This run uses the ASAP7 PDK with modified .lib files. The gates' delay, capacitance and power values were changed, so the results differ from those of the original ASAP7. The other PDK files (.lef, .gds, wire RC) are unchanged.

## config.mk

```make
export PLATFORM = asap7
export DESIGN_NAME = fetch_ctrl
export DESIGN_NICKNAME = d
export VERILOG_FILES = /design/src/rtl/fetch_ctrl.sv
export SDC_FILE = /design/constraint.sdc
export NUM_CORES = 1
export LEC_CHECK = 0
export ABC_AREA = 1
export BUFFER_PORTS_ARGS = -buffer_cell BUFx4_ASAP7_75t_R
export CAP_MARGIN = 20
export CORE_MARGIN = 2.5
export CORE_UTILIZATION = 40
export CORNER = WC
export DETAILED_ROUTE_END_ITERATION = 7
export GPL_TIMING_DRIVEN = 1
export PLACE_DENSITY = 0.73
export SETUP_SLACK_MARGIN = 5.0
export SLEW_MARGIN = 20
export SYNTH_ARGS = -nofsm -noshare
export SYNTH_HDL_FRONTEND = slang
export SYNTH_SLANG_ARGS = --single-unit
export WC_NLDM_LIB_FILES = /design/modified/asap7sc7p5t_AO_RVT_SS_nldm_211120.lib /design/modified/asap7sc7p5t_INVBUF_RVT_SS_nldm_220122.lib /design/modified/asap7sc7p5t_OA_RVT_SS_nldm_211120.lib /design/modified/asap7sc7p5t_SIMPLE_RVT_SS_nldm_211120.lib /design/modified/asap7sc7p5t_SEQ_RVT_SS_nldm_220123.lib
```

## constraint.sdc

```tcl
# times in ps, capacitances in fF
create_clock -name clk -period 490 [get_ports clk]
set_input_delay 98 -clock clk [delete_from_list [all_inputs] [get_ports clk]]
set_output_delay 98 -clock clk [all_outputs]
set_load 1 [all_outputs]
```

## src/rtl/fetch_ctrl.sv

```systemverilog
// fetch_ctrl: in-order instruction fetch with a 2-entry {pc, inst} buffer, redirect flush and program-end halt.
module fetch_ctrl #(
  parameter logic [7:0] RESET_PC = 8'h00,
  parameter logic [7:0] PROG_END = 8'h4C
) (
  input  logic        clk,
  input  logic        reset,
  input  logic        run,
  output logic [7:0]  imem_addr,
  input  logic [31:0] imem_data,
  input  logic        redirect_valid,
  input  logic [7:0]  redirect_pc,
  output logic        inst_valid,
  input  logic        inst_ready,
  output logic [31:0] inst_data,
  output logic [7:0]  inst_pc,
  output logic        halted
);
  typedef enum logic [1:0] {IDLE, FETCH, DRAIN, DONE} state_t;
  state_t state_q, state_d;
  logic [7:0] pc_q, pc_d, pc0_q, pc0_d, pc1_q, pc1_d;
  logic [31:0] ins0_q, ins0_d, ins1_q, ins1_d;
  logic [1:0] cnt_q, cnt_d, cnt_kept;
  logic pop, push, redir;
  assign imem_addr = pc_q;
  assign inst_valid = cnt_q != 2'd0;
  assign inst_data = inst_valid ? ins0_q : 32'd0;
  assign inst_pc = inst_valid ? pc0_q : 8'd0;
  assign halted = state_q == DONE;
  always_comb begin
    pop = inst_valid && inst_ready;
    redir = redirect_valid && state_q != DONE;
    push = state_q == FETCH && run && !redir && (cnt_q < 2'd2 || pop);
    cnt_kept = cnt_q - {1'b0, pop};
    pc0_d = pop ? pc1_q : pc0_q;
    ins0_d = pop ? ins1_q : ins0_q;
    pc1_d = pc1_q;
    ins1_d = ins1_q;
    // a push lands in whichever slot is first free after this cycle's pop
    if (push && cnt_kept == 2'd0) begin
      pc0_d = pc_q;
      ins0_d = imem_data;
    end
    if (push && cnt_kept != 2'd0) begin
      pc1_d = pc_q;
      ins1_d = imem_data;
    end
    cnt_d = redir ? 2'd0 : cnt_kept + {1'b0, push};
    pc_d = redir ? (redirect_pc & 8'hFC) : push ? pc_q + 8'd4 : pc_q;
    state_d = state_q;
    case (state_q)
      IDLE:  state_d = (run && !redir) ? FETCH : IDLE;
      FETCH: state_d = !run ? IDLE : (push && pc_q == PROG_END) ? DRAIN : FETCH;
      DRAIN: state_d = redir ? FETCH : (cnt_d == 2'd0) ? DONE : DRAIN;
      default: state_d = DONE;
    endcase
  end
  always_ff @(posedge clk) begin
    if (reset) begin
      state_q <= IDLE;
      pc_q <= RESET_PC;
      cnt_q <= 2'd0;
      pc0_q <= 8'd0;
      pc1_q <= 8'd0;
      ins0_q <= 32'd0;
      ins1_q <= 32'd0;
    end else begin
      state_q <= state_d;
      pc_q <= pc_d;
      cnt_q <= cnt_d;
      pc0_q <= pc0_d;
      pc1_q <= pc1_d;
      ins0_q <= ins0_d;
      ins1_q <= ins1_d;
    end
  end
endmodule

```

## asap7_excerpts/config.mk

```make
# Some lines of asap7/config.mk
# A value set with ?= is a default, which the design's own settings replace.
export DONT_USE_CELLS          = *x1p*_ASAP7* *xp*_ASAP7*
export DONT_USE_CELLS          += SDF* ICG*
export PLACE_DENSITY ?= 0.60
export MIN_ROUTING_LAYER       ?= M2
export MIN_CLK_ROUTING_LAYER   ?= M4
export MAX_ROUTING_LAYER       ?= M7
```

## asap7_excerpts/tech.lef

```lef
# Some lines of asap7/lef/asap7_tech_1x_201209.lef
LAYER M2
  TYPE ROUTING ;
  DIRECTION HORIZONTAL ;
  WIDTH 0.018 ;
  PITCH 0.045 0.036 ;
END M2
LAYER M3
  TYPE ROUTING ;
  DIRECTION VERTICAL ;
  PITCH 0.036 ;
  WIDTH 0.018 ;
END M3
LAYER M4
  TYPE ROUTING ;
  DIRECTION HORIZONTAL ;
  PITCH 0.048 ;
  WIDTH 0.024 ;
END M4
LAYER M5
  TYPE ROUTING ;
  DIRECTION VERTICAL ;
  PITCH 0.048 ;
  WIDTH 0.024 ;
END M5
LAYER M6
  TYPE ROUTING ;
  DIRECTION HORIZONTAL ;
  PITCH 0.064 ;
  WIDTH 0.032 ;
END M6
LAYER M7
  TYPE ROUTING ;
  DIRECTION VERTICAL ;
  PITCH 0.064 ;
  WIDTH 0.032 ;
  TYPE ROUTING ;
  DIRECTION VERTICAL ;
END M7
# Some lines of asap7/lef/asap7sc7p5t_28_R_1x_220121a.lef
SITE asap7sc7p5t
  CLASS CORE ;
  SIZE 0.054 BY 0.270 ;
END asap7sc7p5t
```

## asap7_excerpts/setRC.tcl

```tcl
# Some lines of asap7/setRC.tcl
# Resistance in kohm and capacitance in fF, per um of wire. Final timing uses extracted values instead.
set_layer_rc -layer M2 -resistance 4.62311E-02 -capacitance 1.84542E-01
set_layer_rc -layer M3 -resistance 3.63251E-02 -capacitance 1.53955E-01
set_layer_rc -layer M4 -resistance 2.03083E-02 -capacitance 1.89434E-01
set_layer_rc -layer M5 -resistance 1.93005E-02 -capacitance 1.71593E-01
set_layer_rc -layer M6 -resistance 1.18619E-02 -capacitance 1.76146E-01
set_layer_rc -layer M7 -resistance 1.25311E-02 -capacitance 1.47030E-01
set_wire_rc -signal -resistance 3.23151E-02 -capacitance 1.73323E-01
set_wire_rc -clock -resistance 5.13971E-02 -capacitance 1.44549E-01
```

## asap7_excerpts/modified/cells.lib

```liberty
/* modified .lib: these are not the original PDK's values */
/* Excerpt of the modified library that the flow read. Cells: for some kinds of gate, the type with
   the most total area after synthesis of run 1. It also covers part of the worst setup path after
   synthesis of run 1. Delay tables are given for some arcs of that path, cut to the rows and
   columns near its slews and loads. The other tables are samples, cut to their first index points.
   Units and nominal conditions, the same in each file, are given once. Other cells, attributes and
   tables are omitted. */
/* /design/modified/asap7sc7p5t_AO_RVT_SS_nldm_211120.lib (modified) */
library (asap7sc7p5t_AO_RVT_SS_nldm_211120) {
  delay_model : table_lookup;
  capacitive_load_unit (1,ff);
  leakage_power_unit : "1pW";
  time_unit : "1ps";
  voltage_unit : "1V";
  nom_voltage : 0.63;
  lu_table_template (delay_template_7x7_x1) {
    variable_1 : input_net_transition;
    variable_2 : total_output_net_capacitance;
  }
  power_lut_template (power_template_7x7_x1) {
    variable_1 : input_transition_time;
    variable_2 : total_output_net_capacitance;
  }
  cell (AO21x1_ASAP7_75t_R) {
    area : 0.08748;
    leakage_power () {
      value : 1739.17;
    }
    pin (Y) {
      direction : output;
      function : "(A1 * A2) + (B)";
      timing () {
        related_pin : "A1";
        timing_sense : positive_unate;
        timing_type : combinational;
        cell_rise (delay_template_7x7_x1) {
          index_1 ("5, 10, 20");
          index_2 ("0.72, 1.44");
          values ( \
            "30.663, 37.1879", \
            "32.2321, 38.7609", \
            "35.267, 41.7531" \
          );
        }
      }
      internal_power () {
        related_pin : "B";
        when : "(!A1 * !A2)";
        rise_power (power_template_7x7_x1) {
          index_1 ("5, 10");
          index_2 ("0.72, 1.44, 2.88");
          values ( \
            "0.138713, 0.143264, 0.146741", \
            "0.134695, 0.139422, 0.143228" \
          );
        }
      }
    }
    pin (A1) {
      direction : input;
      capacitance : 0.596827;
    }
    pin (A2) {
      direction : input;
      capacitance : 0.612772;
    }
    pin (B) {
      direction : input;
      capacitance : 0.613804;
    }
  }
}
/* /design/modified/asap7sc7p5t_INVBUF_RVT_SS_nldm_220122.lib (modified) */
library (asap7sc7p5t_INVBUF_RVT_SS_nldm_211120) {
  lu_table_template (delay_template_7x7_x1) {
    variable_1 : input_net_transition;
    variable_2 : total_output_net_capacitance;
  }
  cell (BUFx3_ASAP7_75t_R) {
    area : 0.08748;
    pin (Y) {
      direction : output;
      function : "A";
      timing () {
        related_pin : "A";
        timing_sense : positive_unate;
        timing_type : combinational;
        cell_rise (delay_template_7x7_x1) {
          index_1 ("20, 40, 80");
          index_2 ("2.88, 5.76, 11.52");
          values ( \
            "46.0069, 55.9821, 74.8285", \
            "56.0621, 65.9925, 84.8256", \
            "70.75, 80.9428, 99.9197" \
          );
        }
      }
    }
    pin (A) {
      direction : input;
      capacitance : 0.493674;
    }
  }
  cell (BUFx6f_ASAP7_75t_R) {
    area : 0.1458;
    leakage_power () {
      value : 4243.28;
    }
    pin (Y) {
      direction : output;
      function : "A";
    }
    pin (A) {
      direction : input;
      capacitance : 0.940162;
    }
  }
  cell (INVx1_ASAP7_75t_R) {
    area : 0.04374;
    leakage_power () {
      value : 756.659;
    }
    pin (Y) {
      direction : output;
      function : "!A";
      timing () {
        related_pin : "A";
        timing_sense : negative_unate;
        timing_type : combinational;
        cell_rise (delay_template_7x7_x1) {
          index_1 ("5, 10");
          index_2 ("0.72, 1.44, 2.88");
          values ( \
            "11.7245, 17.2555, 28.1769", \
            "13.8125, 19.3816, 30.3155" \
          );
        }
      }
    }
    pin (A) {
      direction : input;
      capacitance : 0.567191;
    }
  }
}
/* /design/modified/asap7sc7p5t_OA_RVT_SS_nldm_211120.lib (modified) */
library (asap7sc7p5t_OA_RVT_SS_nldm_211120) {
  lu_table_template (delay_template_7x7_x1) {
    variable_1 : input_net_transition;
    variable_2 : total_output_net_capacitance;
  }
  power_lut_template (power_template_7x7_x1) {
    variable_1 : input_transition_time;
    variable_2 : total_output_net_capacitance;
  }
  cell (OAI21x1_ASAP7_75t_R) {
    area : 0.11664;
    leakage_power () {
      value : 2100.13;
    }
    pin (Y) {
      direction : output;
      function : "(!A1 * !A2) + (!B)";
      timing () {
        related_pin : "A1";
        timing_sense : negative_unate;
        timing_type : combinational;
        cell_rise (delay_template_7x7_x1) {
          index_1 ("5, 10");
          index_2 ("0.72, 1.44, 2.88");
          values ( \
            "17.0767, 22.3608, 32.7667", \
            "18.6709, 23.9299, 34.4106" \
          );
        }
      }
      internal_power () {
        related_pin : "B";
        when : "(!A1 * A2)";
        rise_power (power_template_7x7_x1) {
          index_1 ("5, 10");
          index_2 ("0.72, 1.44");
          values ( \
            "0.445135, 0.450705", \
            "0.437223, 0.442781" \
          );
        }
      }
    }
    pin (A1) {
      direction : input;
      capacitance : 0.945981;
    }
    pin (A2) {
      direction : input;
      capacitance : 0.804418;
    }
    pin (B) {
      direction : input;
      capacitance : 1.07416;
    }
  }
}
/* /design/modified/asap7sc7p5t_SIMPLE_RVT_SS_nldm_211120.lib (modified) */
library (asap7sc7p5t_SIMPLE_RVT_SS_nldm_211120) {
  lu_table_template (delay_template_7x7_x1) {
    variable_1 : input_net_transition;
    variable_2 : total_output_net_capacitance;
  }
  cell (AND2x2_ASAP7_75t_R) {
    area : 0.08748;
    leakage_power () {
      value : 1919.69;
    }
    pin (Y) {
      direction : output;
      function : "(A * B)";
      timing () {
        related_pin : "B";
        timing_sense : positive_unate;
        timing_type : combinational;
        cell_rise (delay_template_7x7_x1) {
          index_1 ("20, 40");
          index_2 ("1.44, 2.88");
          values ( \
            "35.4914, 41.6112", \
            "42.2869, 48.3817" \
          );
        }
      }
    }
    pin (A) {
      direction : input;
      capacitance : 0.55937;
    }
    pin (B) {
      direction : input;
      capacitance : 0.612985;
    }
  }
  cell (NAND2x1_ASAP7_75t_R) {
    area : 0.08748;
    leakage_power () {
      value : 1560.45;
    }
    pin (Y) {
      direction : output;
      function : "(!A) + (!B)";
      timing () {
        related_pin : "B";
        timing_sense : negative_unate;
        timing_type : combinational;
        cell_rise (delay_template_7x7_x1) {
          index_1 ("20, 40");
          index_2 ("0.72, 1.44, 2.88");
          values ( \
            "27.9013, 35.4883, 50.6684", \
            "36.7377, 46.7264, 62.3638" \
          );
        }
      }
    }
    pin (A) {
      direction : input;
      capacitance : 1.01739;
    }
    pin (B) {
      direction : input;
      capacitance : 1.01689;
    }
  }
  cell (NOR2x1_ASAP7_75t_R) {
    area : 0.08748;
    leakage_power () {
      value : 1474.26;
    }
    pin (Y) {
      direction : output;
      function : "(!A * !B)";
      timing () {
        related_pin : "A";
        timing_sense : negative_unate;
        timing_type : combinational;
        cell_rise (delay_template_7x7_x1) {
          index_1 ("5, 10");
          index_2 ("0.72, 1.44");
          values ( \
            "20.7776, 27.7063", \
            "23.2094, 30.1895" \
          );
        }
      }
    }
    pin (A) {
      direction : input;
      capacitance : 1.16585;
    }
    pin (B) {
      direction : input;
      capacitance : 1.18501;
    }
  }
  cell (OR2x2_ASAP7_75t_R) {
    area : 0.08748;
    leakage_power () {
      value : 1818.61;
    }
    pin (Y) {
      direction : output;
      function : "(A) + (B)";
      timing () {
        related_pin : "A";
        timing_sense : positive_unate;
        timing_type : combinational;
        cell_rise (delay_template_7x7_x1) {
          index_1 ("5, 10, 20");
          index_2 ("1.44, 2.88, 5.76");
          values ( \
            "43.7328, 52.6284, 68.7288", \
            "46.8897, 55.7769, 71.928", \
            "52.8714, 61.7357, 77.848" \
          );
        }
      }
    }
    pin (A) {
      direction : input;
      capacitance : 0.402079;
    }
    pin (B) {
      direction : input;
      capacitance : 0.413798;
    }
  }
  cell (TIELOx1_ASAP7_75t_R) {
    area : 0.04374;
    leakage_power () {
      value : 2.01995;
    }
    pin (L) {
      direction : output;
      function : "0";
    }
  }
  cell (XOR2x2_ASAP7_75t_R) {
    area : 0.16038;
    leakage_power () {
      value : 3752.34;
    }
    pin (Y) {
      direction : output;
      function : "(A * !B) + (!A * B)";
      timing () {
        related_pin : "A";
        timing_sense : positive_unate;
        timing_type : combinational;
        when : "!B";
        cell_rise (delay_template_7x7_x1) {
          index_1 ("5, 10");
          index_2 ("1.44, 2.88, 5.76");
          values ( \
            "55.7222, 66.0215, 83.7673", \
            "58.1792, 68.4565, 86.1897" \
          );
        }
      }
    }
    pin (A) {
      direction : input;
      capacitance : 0.948926;
    }
    pin (B) {
      direction : input;
      capacitance : 1.00929;
    }
  }
}
/* /design/modified/asap7sc7p5t_SEQ_RVT_SS_nldm_220123.lib (modified) */
library (asap7sc7p5t_SEQ_RVT_SS_nldm_220123) {
  lu_table_template (delay_template_7x7) {
    variable_1 : input_net_transition;
    variable_2 : total_output_net_capacitance;
  }
  power_lut_template (passive_power_template_7x1) {
    variable_1 : input_transition_time;
  }
  cell (DFFHQNx1_ASAP7_75t_R) {
    area : 0.2916;
    leakage_power () {
      value : 2738.97;
    }
    pin (QN) {
      direction : output;
      function : "IQN";
      timing () {
        related_pin : "CLK";
        timing_sense : non_unate;
        timing_type : rising_edge;
        cell_fall (delay_template_7x7) {
          index_1 ("5, 10");
          index_2 ("0.72, 1.44, 2.88");
          values ( \
            "67.5644, 75.7065, 88.5228", \
            "69.3411, 77.4789, 90.3081" \
          );
        }
      }
    }
    pin (CLK) {
      direction : input;
      capacitance : 0.41984;
      internal_power () {
        when : "(!D * !QN)";
        fall_power (passive_power_template_7x1) {
          index_1 ("5, 10");
          values ( \
            "0.645362, 0.642355" \
          );
        }
      }
    }
    pin (D) {
      direction : input;
      capacitance : 0.493242;
    }
    ff (IQN,IQNN) {
      clocked_on : "CLK";
      next_state : "!D";
    }
  }
}
```

Results with the modified .lib:
# The excerpt's cells in the synthesized netlist of run 1

Cells by type:

| library cell     | number | area (um^2) |
|---|---|---|
| DFFHQNx1         | 86     | 25.078 |
| OAI21x1          | 108    | 12.597 |
| AO21x1           | 83     | 7.261 |
| INVx1            | 115    | 5.030 |
| AND2x2           | 51     | 4.461 |
| BUFx6f           | 11     | 1.604 |
| NOR2x1           | 16     | 1.400 |
| BUFx3            | 7      | 0.612 |
| NAND2x1          | 4      | 0.350 |
| XOR2x2           | 1      | 0.160 |
| OR2x2            | 1      | 0.087 |
| TIELOx1          | 1      | 0.044 |
| other types (16) | 122    | 11.854 |
| all cells        | 606    | 70.538 |

# Cell delays on the worst setup path before layout of run 1

OpenSTA, ideal clock, no wires.

Path type: register to output
Clock arrival at the launching flip-flop: 0.0 ps

Arc by arc:

| library cell | timing arc | edge in and out | input slew (ps) | fanout | load (fF) | arc delay (ps) | arrival at the output (ps) |
|---|---|---|---|---|---|---|---|
| DFFHQNx1     | CLK -> QN  | rise -> fall    | 0.0             | 1      | 0.94      | 68.3           | 68.3 |
| BUFx6f       | A -> Y     | fall -> fall    | 32.8            | 7      | 6.03      | 55.0           | 123.2 |
| NAND2x1      | B -> Y     | fall -> rise    | 26.6            | 3      | 1.34      | 38.1           | 161.3 |
| BUFx3        | A -> Y     | rise -> rise    | 66.0            | 10     | 5.61      | 75.2           | 236.5 |
| BUFx3        | A -> Y     | rise -> rise    | 50.6            | 10     | 6.45      | 72.2           | 308.7 |
| BUFx6f       | A -> Y     | rise -> rise    | 55.5            | 10     | 6.51      | 61.1           | 369.8 |
| AND2x2       | B -> Y     | rise -> rise    | 34.1            | 1      | 1.00      | 38.4           | 408.2 |

Arrival: 408.2 ps
Required time: 392.0 ps
Slack: -16.2 ps

Results with the modified .lib:
==> results of run 1 <==
Yosys cell counts:
library cell  instances
TIELOx1               1
NOR3x1                1
AND2x2               51
OAI21x1             108
AND3x1                8
BUFx3                 7
INVx2                24
DFFHQNx1             86
BUFx12f               3
AOI221x1              1
BUFx2                20
INVx3                 2
OA21x2               39
AOI21x1              12
OR3x1                 1
XOR2x2                1
INVx1               115
NOR2x1               16
AND4x1                1
AND3x4                2
OR2x2                 1
BUFx4f                1
AO21x1               83
BUFx6f               11
AND2x4                2
AOI22x1               1
BUFx5                 4
NAND2x1               4
timing repair:
item | in CTS | in global routing
setup buffers | 13 | 4
gates cloned | 12 | 2
resized for setup | 67 | 5
pin swaps | 27 | 3
hold endpoints to repair | 0 | 6
hold buffers | 0 | 6
endpoints found under the setup margin | 71 | 126
worst min-delay path by stage:
stage	startpoint	endpoint	cells after the start
3_5_place_dp	pc1_q[7]	pc1_q[7]	3
6_report	imem_data[15]	ins0_q[15]	2
2_1_floorplan	pc1_q[7]	pc1_q[7]	3
4_1_cts	imem_data[5]	ins1_q[5]	3
5_1_grt	imem_data[10]	ins0_q[10]	2
3_3_place_gp	pc1_q[7]	pc1_q[7]	3
final cells by class:
| class | instances | area, um^2 |
|---|---|---|
| repair buffers | 171 | 19.54 |
| multi-input cells | 333 | 34.25 |
| clock buffers | 11 | 1.108 |
| well taps | 96 | 2.799 |
| clock inverters | 4 | 0.2770 |
| inverters | 141 | 6.853 |
| repair inverters | 3 | 0.3062 |
| tie cells | 4 | 0.1750 |
| flip-flops and latches | 86 | 25.08 |
| fillers | 900 | 81.08 |
worst max-delay path: stages, from the launching register on:
cell	delay [ps]
DFFHQNx1	105
NAND2x2	74
BUFx6f	82
AND2x2	42
BUFx4	51
flip-flops by register name, indices dropped and copies added, names as in the netlist:
name / flops
pc0_q: 6
ins1_q: 32
cnt_q: 2
state_q: 2
imem_addr: 6
pc1_q: 6
ins0_q: 32
report_power, final:
group	switching (mW)	internal (mW)
clock	0.0519	0.0365
sequential	0.00164	0.238
combinational	0.0217	0.0299
total	0.0752	0.304
routing by layer:
layer | share of wire (%) | GRT usage, %
M2 | 38 | 12.48
M3 | 49 | 12.27
M4 | 9.1 | 2.684
M5 | 4.3 | 2.188
M6 | 0 | 0
M7 | 0 | 0
cell families (layout without fill, tap and decap cells):
| group | Yosys count | in the layout | synth area share [%] |
|---|---|---|---|
| simple gates | 87 | 88 | 11.41 |
| compound gates | 244 | 244 | 36.28 |
| flops | 86 | 86 | 35.55 |
| xor+xnor | 1 | 1 | 0.2274 |
| other cells | 1 | 4 | 0.06201 |
| buf+inv | 187 | 330 | 16.47 |
==> impl_metrics.json, run 1 <==
{
  "status": "finished with violations",
  "violations": "negative setup slack",
  "critPathKind": "reg2out",
  "grt_pass1_vias": 5177,
  "grt_pass1_wl_um": 2663,
  "r2r_cells": 10,
  "fmax_ghz": 1.663,
  "wl_m3_um": 811,
  "nets": 794,
  "htreeDepth": 3,
  "slew_violations": 0,
  "fin_crit_ps": 601.2,
  "grt_setup_unrepaired": "yes",
  "power.leakage_nw": 1376,
  "hold_slack_ps": 19.88,
  "cts_sinks": 86,
  "drt-m2-wl_um": 629,
  "die_w_um": 18.28,
  "cp_max_fo": 12,
  "arrival_ps": 503,
  "overflow": 0,
  "postSynthAreaPerCell_um2": 0.1164,
  "num_vias": 5244,
  "placedCellCount": 800,
  "wl_per_cell_um": 1.961,
  "p_per_area_nw_per_um2": 4216,
  "pre_cts_slack_ps": -32.85,
  "netlist_instances": 606,
  "clock_latency_ps": 143,
  "hold_violations": 0,
  "drc": 0,
  "tritoncts": "done",
  "yosysWarnings": 1,
  "final_common_cell": "INVx1",
  "maxCapViolCount": 0,
  "cp-endpoint": "inst_data[9]",
  "final_cell_mix": "INVx1, OAI21x1, BUFx4, DFFHQNx1, AO21x1",
  "synth_area_um2": 70.54,
  "core_um2": 171.5,
  "cp.required_ps": 392,
  "r2r_start": "cnt_q[1]",
  "ys_seq_area_share_pct": 35.55,
  "drtPass1Iterations": 4,
  "dp_hpwl_um": 1210,
  "stdcell_area_um2": 90.38,
  "yosys.area.top_type_share_pct": 35.55,
  "synth_area_leaders": "DFFHQNx1, OAI21x1, AO21x1, INVx1, AND2x2",
  "clock_skew_ps": 8.593,
  "power_mw": 0.3810,
  "cp-start-kind": "register",
  "finalSetupViolations": 94,
  "stdcell_count": 849,
  "grt.total_usage_pct": 6.096,
  "synth_largest_area_cell": "DFFHQNx1",
  "reg2reg_slack_ps": -32,
  "synth_cell_types": 28,
  "finalWirelength_um": 1665,
  "setup-tns-final_ps": -4784,
  "hold_path_class": "in2reg",
  "start_util_pct": 41.14,
  "die_height_um": 18.28,
  "dpl_cell_area_um2": 83.34,
  "gp_congestion": 0.5304,
  "path_clk_slew_ps": 55,
  "grt_max_degree": 26,
  "drtIter0Drc": 60,
  "n_antenna_cell": 0,
  "detail-route-antenna-nets": 0,
  "numPortBuffers": 88,
  "end_kind": "primary output",
  "root_buffer": "BUFx4",
  "io_pins": 95,
  "clockBufferDepth": 2,
  "cts_buffers": 9,
  "vdd_drop_max_mv": 1.782,
  "drive_gt1_share_pct": 42.76,
  "syn_to_final_growth_pct": 28.13,
  "layout_setup_ws_ps": -111.2,
  "dieArea_um2": 334.1,
  "wl_m4_um": 152,
  "synth.ff_latch_count": 86,
  "worst_pin_slew_ps": 114.1,
  "rows": 48,
  "fin_crit_sh_pct": 122.7,
  "slew_headroom_pct": 64.33,
  "vias_per_cell": 6.177,
  "post-route-util_pct": 52.71,
  "crit_start": "cnt_q[0]",
  "r2r_end": "ins1_q[10]"
}
(Power assumes the default switching activity.)
==> inputs of run 2 (changes only) <==
--- a/config.mk
+++ b/config.mk
@@ -14,7 +14,6 @@
 export DETAILED_ROUTE_END_ITERATION = 7
 export GPL_TIMING_DRIVEN = 1
 export PLACE_DENSITY = 0.73
-export SETUP_SLACK_MARGIN = 5.0
 export SLEW_MARGIN = 20
 export SYNTH_ARGS = -nofsm -noshare
 export SYNTH_HDL_FRONTEND = slang
Results with the modified .lib:
==> run 2 against run 1 <==
  * The flow still finishes with violations (negative setup slack)
  * Design area shrank 0.85%
  * Routed wire length shrank 1.7%
  * Count of clock-buffer cells in the layout is the same
  * Global-route usage shrank 0.17 points
  * Clock power is essentially flat
  * Total power shrank 0.14%
  * Non-clock buffer count shrank 8
  * Via count shrank 1.1%
  * Critical path depth is the same
  * Register-to-register slack lost 9 ps
  * Sequential power is essentially flat
  * Worst hold slack gained 0.095 ps
  * Critical endpoint is now inst_pc[4]
==> impl_metrics.json, run 2 (same netlist as run 1, synthesis figures left out) <==
{
  "cpPeakStageDelay_ps": 102,
  "seq_area_um2": 25.08,
  "path_delay_family": "buffers and inverters",
  "dp_hpwl_um": 1210,
  "clock_latency_ps": 143,
  "die_height_um": 18.28,
  "grt_pass1_wl_um": 2588,
  "die_w_um": 18.28,
  "post-route-util_pct": 52.26,
  "n_antenna_cell": 0,
  "hold_violations": 0,
  "tritoncts": "done",
  "layout_setup_ws_ps": -110.4,
  "detail-route-antenna-nets": 0,
  "final_common_cell": "INVx1",
  "stdcell_area_um2": 89.61,
  "cts_sinks": 86,
  "dieArea_um2": 334.1,
  "multiInputGateArea_um2": 34.22,
  "htreeDepth": 3,
  "worst_pin_slew_ps": 114.2,
  "cp.required_ps": 392,
  "hold_slack_ps": 19.98,
  "vdd_drop_max_mv": 1.374,
  "critPathKind": "reg2out",
  "fillerInstances": 899,
  "dpl_cell_area_um2": 83.34,
  "clockBufferDepth": 2,
  "grt_setup_unrepaired": "yes",
  "num_vias": 5185,
  "top_regs": "ins0_q (32), ins1_q (32)",
  "stdcell_count": 841,
  "cpMaxStageDelayCell": "DFFHQNx1",
  "cp-start-kind": "register",
  "placedCellCount": 800,
  "grt_pass1_vias": 5114,
  "fin_crit_ps": 600.4,
  "nets": 786,
  "gp_congestion": 0.5304,
  "grt.total_usage_pct": 5.926,
  "cp_cell_sequence": "NAND2x2 > BUFx6f > AND2x2 > BUFx4",
  "p_per_area_nw_per_um2": 4246,
  "fin_crit_sh_pct": 122.5,
  "wl_per_cell_um": 1.946,
  "final_cell_mix": "INVx1, OAI21x1, BUFx4, DFFHQNx1, AO21x1",
  "arrival_ps": 502,
  "cp_max_fo": 14,
  "drtIter0Drc": 83,
  "hold_path_class": "in2reg",
  "drive_gt1_share_pct": 42.15,
  "io_pins": 95,
  "core_um2": 171.5,
  "path_clk_slew_ps": 56,
  "finalSetupViolations": 111,
  "vias_per_cell": 6.165,
  "drtPass1Iterations": 4,
  "slew_violations": 0,
  "cts_buffers": 9,
  "end_kind": "primary output",
  "overflow": 0,
  "power.leakage_nw": 1361,
  "numPortBuffers": 88,
  "crit_buf_inv": 2,
  "drc": 0,
  "finalWirelength_um": 1637,
  "setup-tns-final_ps": -5130,
  "slew_headroom_pct": 64.30,
  "clock_skew_ps": 8.494,
  "violations": "negative setup slack",
  "syn_to_final_growth_pct": 27.04,
  "status": "finished with violations",
  "grt_max_degree": 26,
  "root_buffer": "BUFx4",
  "start_util_pct": 41.14,
  "rows": 48,
  "fmax_ghz": 1.666,
  "maxCapViolCount": 0
}
## run 2: changes by cell type in the layout (fill, tap and decap cells not counted), sizes merged
cell and delta:
BUF -8
## run 2: repair_timing
| action | CTS | global route |
|---|---|---|
| setup buffers | 6 | 5 |
| endpoints found under the setup margin | 62 | 123 |
| resized for setup | 47 | 15 |
| pin swaps | 31 | 4 |
| hold buffers | 0 | 6 |
| endpoints found under the hold margin | 0 | 6 |
| cloned | 7 | 6 |
## run 2: layer usage
metal | routed length (um) | GRT usage [%] | part of all wire (%) | vias to the layer above
M3 | 790 | 11.77 | 48 | 258
M6 | 0 | 0 | 0 | 0
M5 | 69 | 2.259 | 4.2 | 0
M2 | 618 | 12.14 | 38 | 2702
M7 | 0 | 0 | 0 | -
M4 | 159 | 2.673 | 9.7 | 65
M1 | - | - | - | 2160
## run 2: final cells by class
type                    instances  area share [%]
clock buffers                  11           1.237
clock inverters                 4          0.3091
inverters                     141           7.615
multi-input cells             333           38.19
flip-flops and latches         86           27.99
well taps                      96           3.124
tie cells                       4          0.1952
repair buffers                163           21.02
repair inverters                3          0.3254
## run 2: final timing paths
path	start	endpoint	slack [ps]	cells after the start
setup / recovery	cnt_q[1]	inst_pc[4]	-110	4
hold / removal	imem_data[15]	ins0_q[15]	20	2
setup reg to reg	cnt_q[1]	ins1_q[4]	-42	11
hold reg to reg	pc1_q[7]	pc1_q[7]	102	3
## run 2: stage by stage
stage,setup WS [ps],total power [mW]
6_report,-110.4,0.3805
3_3_place_gp,-26.58,0.2985
3_5_place_dp,-32.85,0.2992
2_1_floorplan,5.093,0.2831
4_1_cts,-124.4,0.3798
5_1_grt,-137.6,0.3901
## run 2: power breakdown
part | internal (mW) | switching, mW
logic | 0.0296 | 0.0215
registers | 0.238 | 0.00168
clock network | 0.0365 | 0.0517
total | 0.304 | 0.0749
==> inputs of run 3 (changes only) <==
--- a/config.mk
+++ b/config.mk
@@ -13,7 +13,7 @@
 export CORNER = WC
 export DETAILED_ROUTE_END_ITERATION = 7
 export GPL_TIMING_DRIVEN = 1
-export PLACE_DENSITY = 0.73
+export PLACE_DENSITY = 0.71
 export SLEW_MARGIN = 20
 export SYNTH_ARGS = -nofsm -noshare
 export SYNTH_HDL_FRONTEND = slang
==> constraint.sdc (replaced) <==
# times in ps, capacitances in fF
create_clock -name clk -period 730 [get_ports clk]
set_input_delay 146 -clock clk [delete_from_list [all_inputs] [get_ports clk]]
set_output_delay 146 -clock clk [all_outputs]
set_load 1 [all_outputs]
Results with the modified .lib:
==> run 3 against run 2 <==
  * The flow now finishes without violations
  * Flip-flop and latch count unchanged
  * Sequential share of layout area increased by 3.1 points
  * Non-clock buffer count decreased by 60
  * Worst hold slack improved by 37 ps
  * Register-to-register slack improved by 180 ps
  * Combinational power decreased by 41%
  * Clock skew increased by 0.54 ps
  * Via count decreased by 5.9%
  * Critical endpoint is now inst_pc[7]
==> impl_metrics.json, run 3 (same netlist as run 1, synthesis figures left out) <==
{
  "n_antenna_cell": 0,
  "r2r_start": "state_q[0]",
  "hold_path_depth": 3,
  "grt_max_degree": 50,
  "clock_latency_ps": 146,
  "drive_gt1_share_pct": 35.54,
  "r2r_end": "pc0_q[7]",
  "cts_sinks": 86,
  "min_from": "imem_data[0]",
  "fin_crit_sh_pct": 95.67,
  "fin_crit_ps": 698.4,
  "final_common_cell": "INVx1",
  "status": "completed",
  "drtPass1Iterations": 4,
  "root_buffer": "BUFx4",
  "die_height_um": 18.28,
  "finalSetupViolations": 0,
  "cp.required_ps": 584,
  "nets": 722,
  "cts-hold-fix-buffers": 0,
  "cts_buffers": 9,
  "wl_per_cell_um": 1.941,
  "core_um2": 171.5,
  "clockBufferDepth": 2,
  "cp-start-kind": "register",
  "fillerInstances": 907,
  "slew_violations": 0,
  "rows": 48,
  "grt.total_usage_pct": 5.401,
  "vias_per_cell": 6.279,
  "drc": 0,
  "cp_cell_sequence": "NAND2x2 > BUFx6f > AND2x2 > BUFx4",
  "reg2reg_slack_ps": 135,
  "dieArea_um2": 334.1,
  "hold_path_class": "in2reg",
  "p_per_area_nw_per_um2": 3123,
  "final_cell_mix": "INVx1, OAI21x1, BUFx4, DFFHQNx1, AO21x1",
  "numPortBuffers": 88,
  "slew_headroom_pct": 31.32,
  "dp_hpwl_um": 1093,
  "tritoncts": "done",
  "syn_to_final_growth_pct": 14.55,
  "grt_pass1_vias": 4776,
  "power.leakage_nw": 1152,
  "setup-tns-final_ps": 0,
  "cpPeakStageDelay_ps": 133,
  "num_vias": 4879,
  "die_w_um": 18.28,
  "pre_cts_slack_ps": 41.75,
  "overflow": 0,
  "io_pins": 95,
  "gp_congestion": 0.5304,
  "top_regs": "ins0_q (32), ins1_q (32)",
  "layout_setup_ws_ps": 31.63,
  "cpMaxStageDelayCell": "DFFHQNx1",
  "fmax_ghz": 1.432,
  "arrival_ps": 552,
  "hold_slack_ps": 57.39,
  "vdd_drop_max_mv": 0.8813,
  "r2r_cells": 7,
  "worst_pin_slew_ps": 219.8,
  "detail-route-antenna-nets": 0,
  "drtIter0Drc": 74,
  "maxCapViolCount": 0,
  "critPathKind": "reg2out",
  "holdPathEnd": "ins1_q[0]",
  "cp_max_fo": 22,
  "start_util_pct": 41.14,
  "clock_skew_ps": 9.039,
  "finalWirelength_um": 1508,
  "hold_violations": 0,
  "htreeDepth": 3,
  "power_mw": 0.2523,
  "grt_setup_unrepaired": "no",
  "grt_pass1_wl_um": 2370,
  "path_clk_slew_ps": 57,
  "end_kind": "primary output"
}
[run 3: cell types whose count changed in the layout (fill, tap and decap cells not counted), moves of 7 or more]
cell and change:
BUFx12f -12, BUFx2 -7, BUFx3 -26, BUFx4f -8
BUFx6f -13, INVx2 -8
[run 3: worst max path at each step]
stage | cells past startpoint | start | to
after detailed placement | 9 | redirect_valid | pc0_q[7]
after global routing | 4 | cnt_q[0] | inst_pc[7]
after global placement | 9 | redirect_valid | pc0_q[6]
after CTS | 4 | cnt_q[0] | inst_data[12]
after floorplan | 6 | cnt_q[0] | inst_data[27]
final | 4 | cnt_q[0] | inst_pc[7]
[run 3: repair_timing]
item,CTS,global route
endpoints found under the setup margin,15,32
gates resized for setup,2,7
gates cloned,0,1
setup buffers,0,0
[run 3: worst max-delay path: cells and delay by family (launching register included)]
kind | cells | cell delay [ps]
and+or+nand+nor | 2 | 127
DFF | 1 | 133
buffers and inverters | 2 | 143
[run 3: report_power, final]
part	internal, mW	leakage (nW)	switching, mW
clock network	0.0258	18.1	0.0346
logic	0.0165	944	0.0133
registers	0.160	190	0.00120
total	0.202	1150	0.0491
[run 3: cell type report]
type	count	area [um^2]	share of cell area [%]
inverter	141	6.634	8.210
tie	4	0.1750	0.2165
clock buffer	12	1.181	1.462
clock inverter	3	0.2479	0.3067
sequential	86	25.08	31.04
timing repair buffer	103	10.82	13.39
multi-input combinational	332	33.87	41.92
tap	96	2.799	3.464
[run 3: per-stage QoR]
stage                     instance area [um^2]  std cells  utilization (%)
after floorplan                          70.67        609                -
after CTS                                80.54        776            46.97
after global placement                   79.05        761            46.11
after global routing                     80.80        777            47.13
after detailed placement                 79.05        761            46.11
final                                    80.80        777            47.13
[run 3: metal layers]
metal | part of all wire, % | wire length, um | track usage (%)
M7 | 0 | 0 | 0
M6 | 0 | 0 | 0
M5 | 4.8 | 72 | 2.011
M4 | 9.9 | 150 | 2.995
M3 | 47 | 706 | 10.29
M2 | 38 | 579 | 11.13
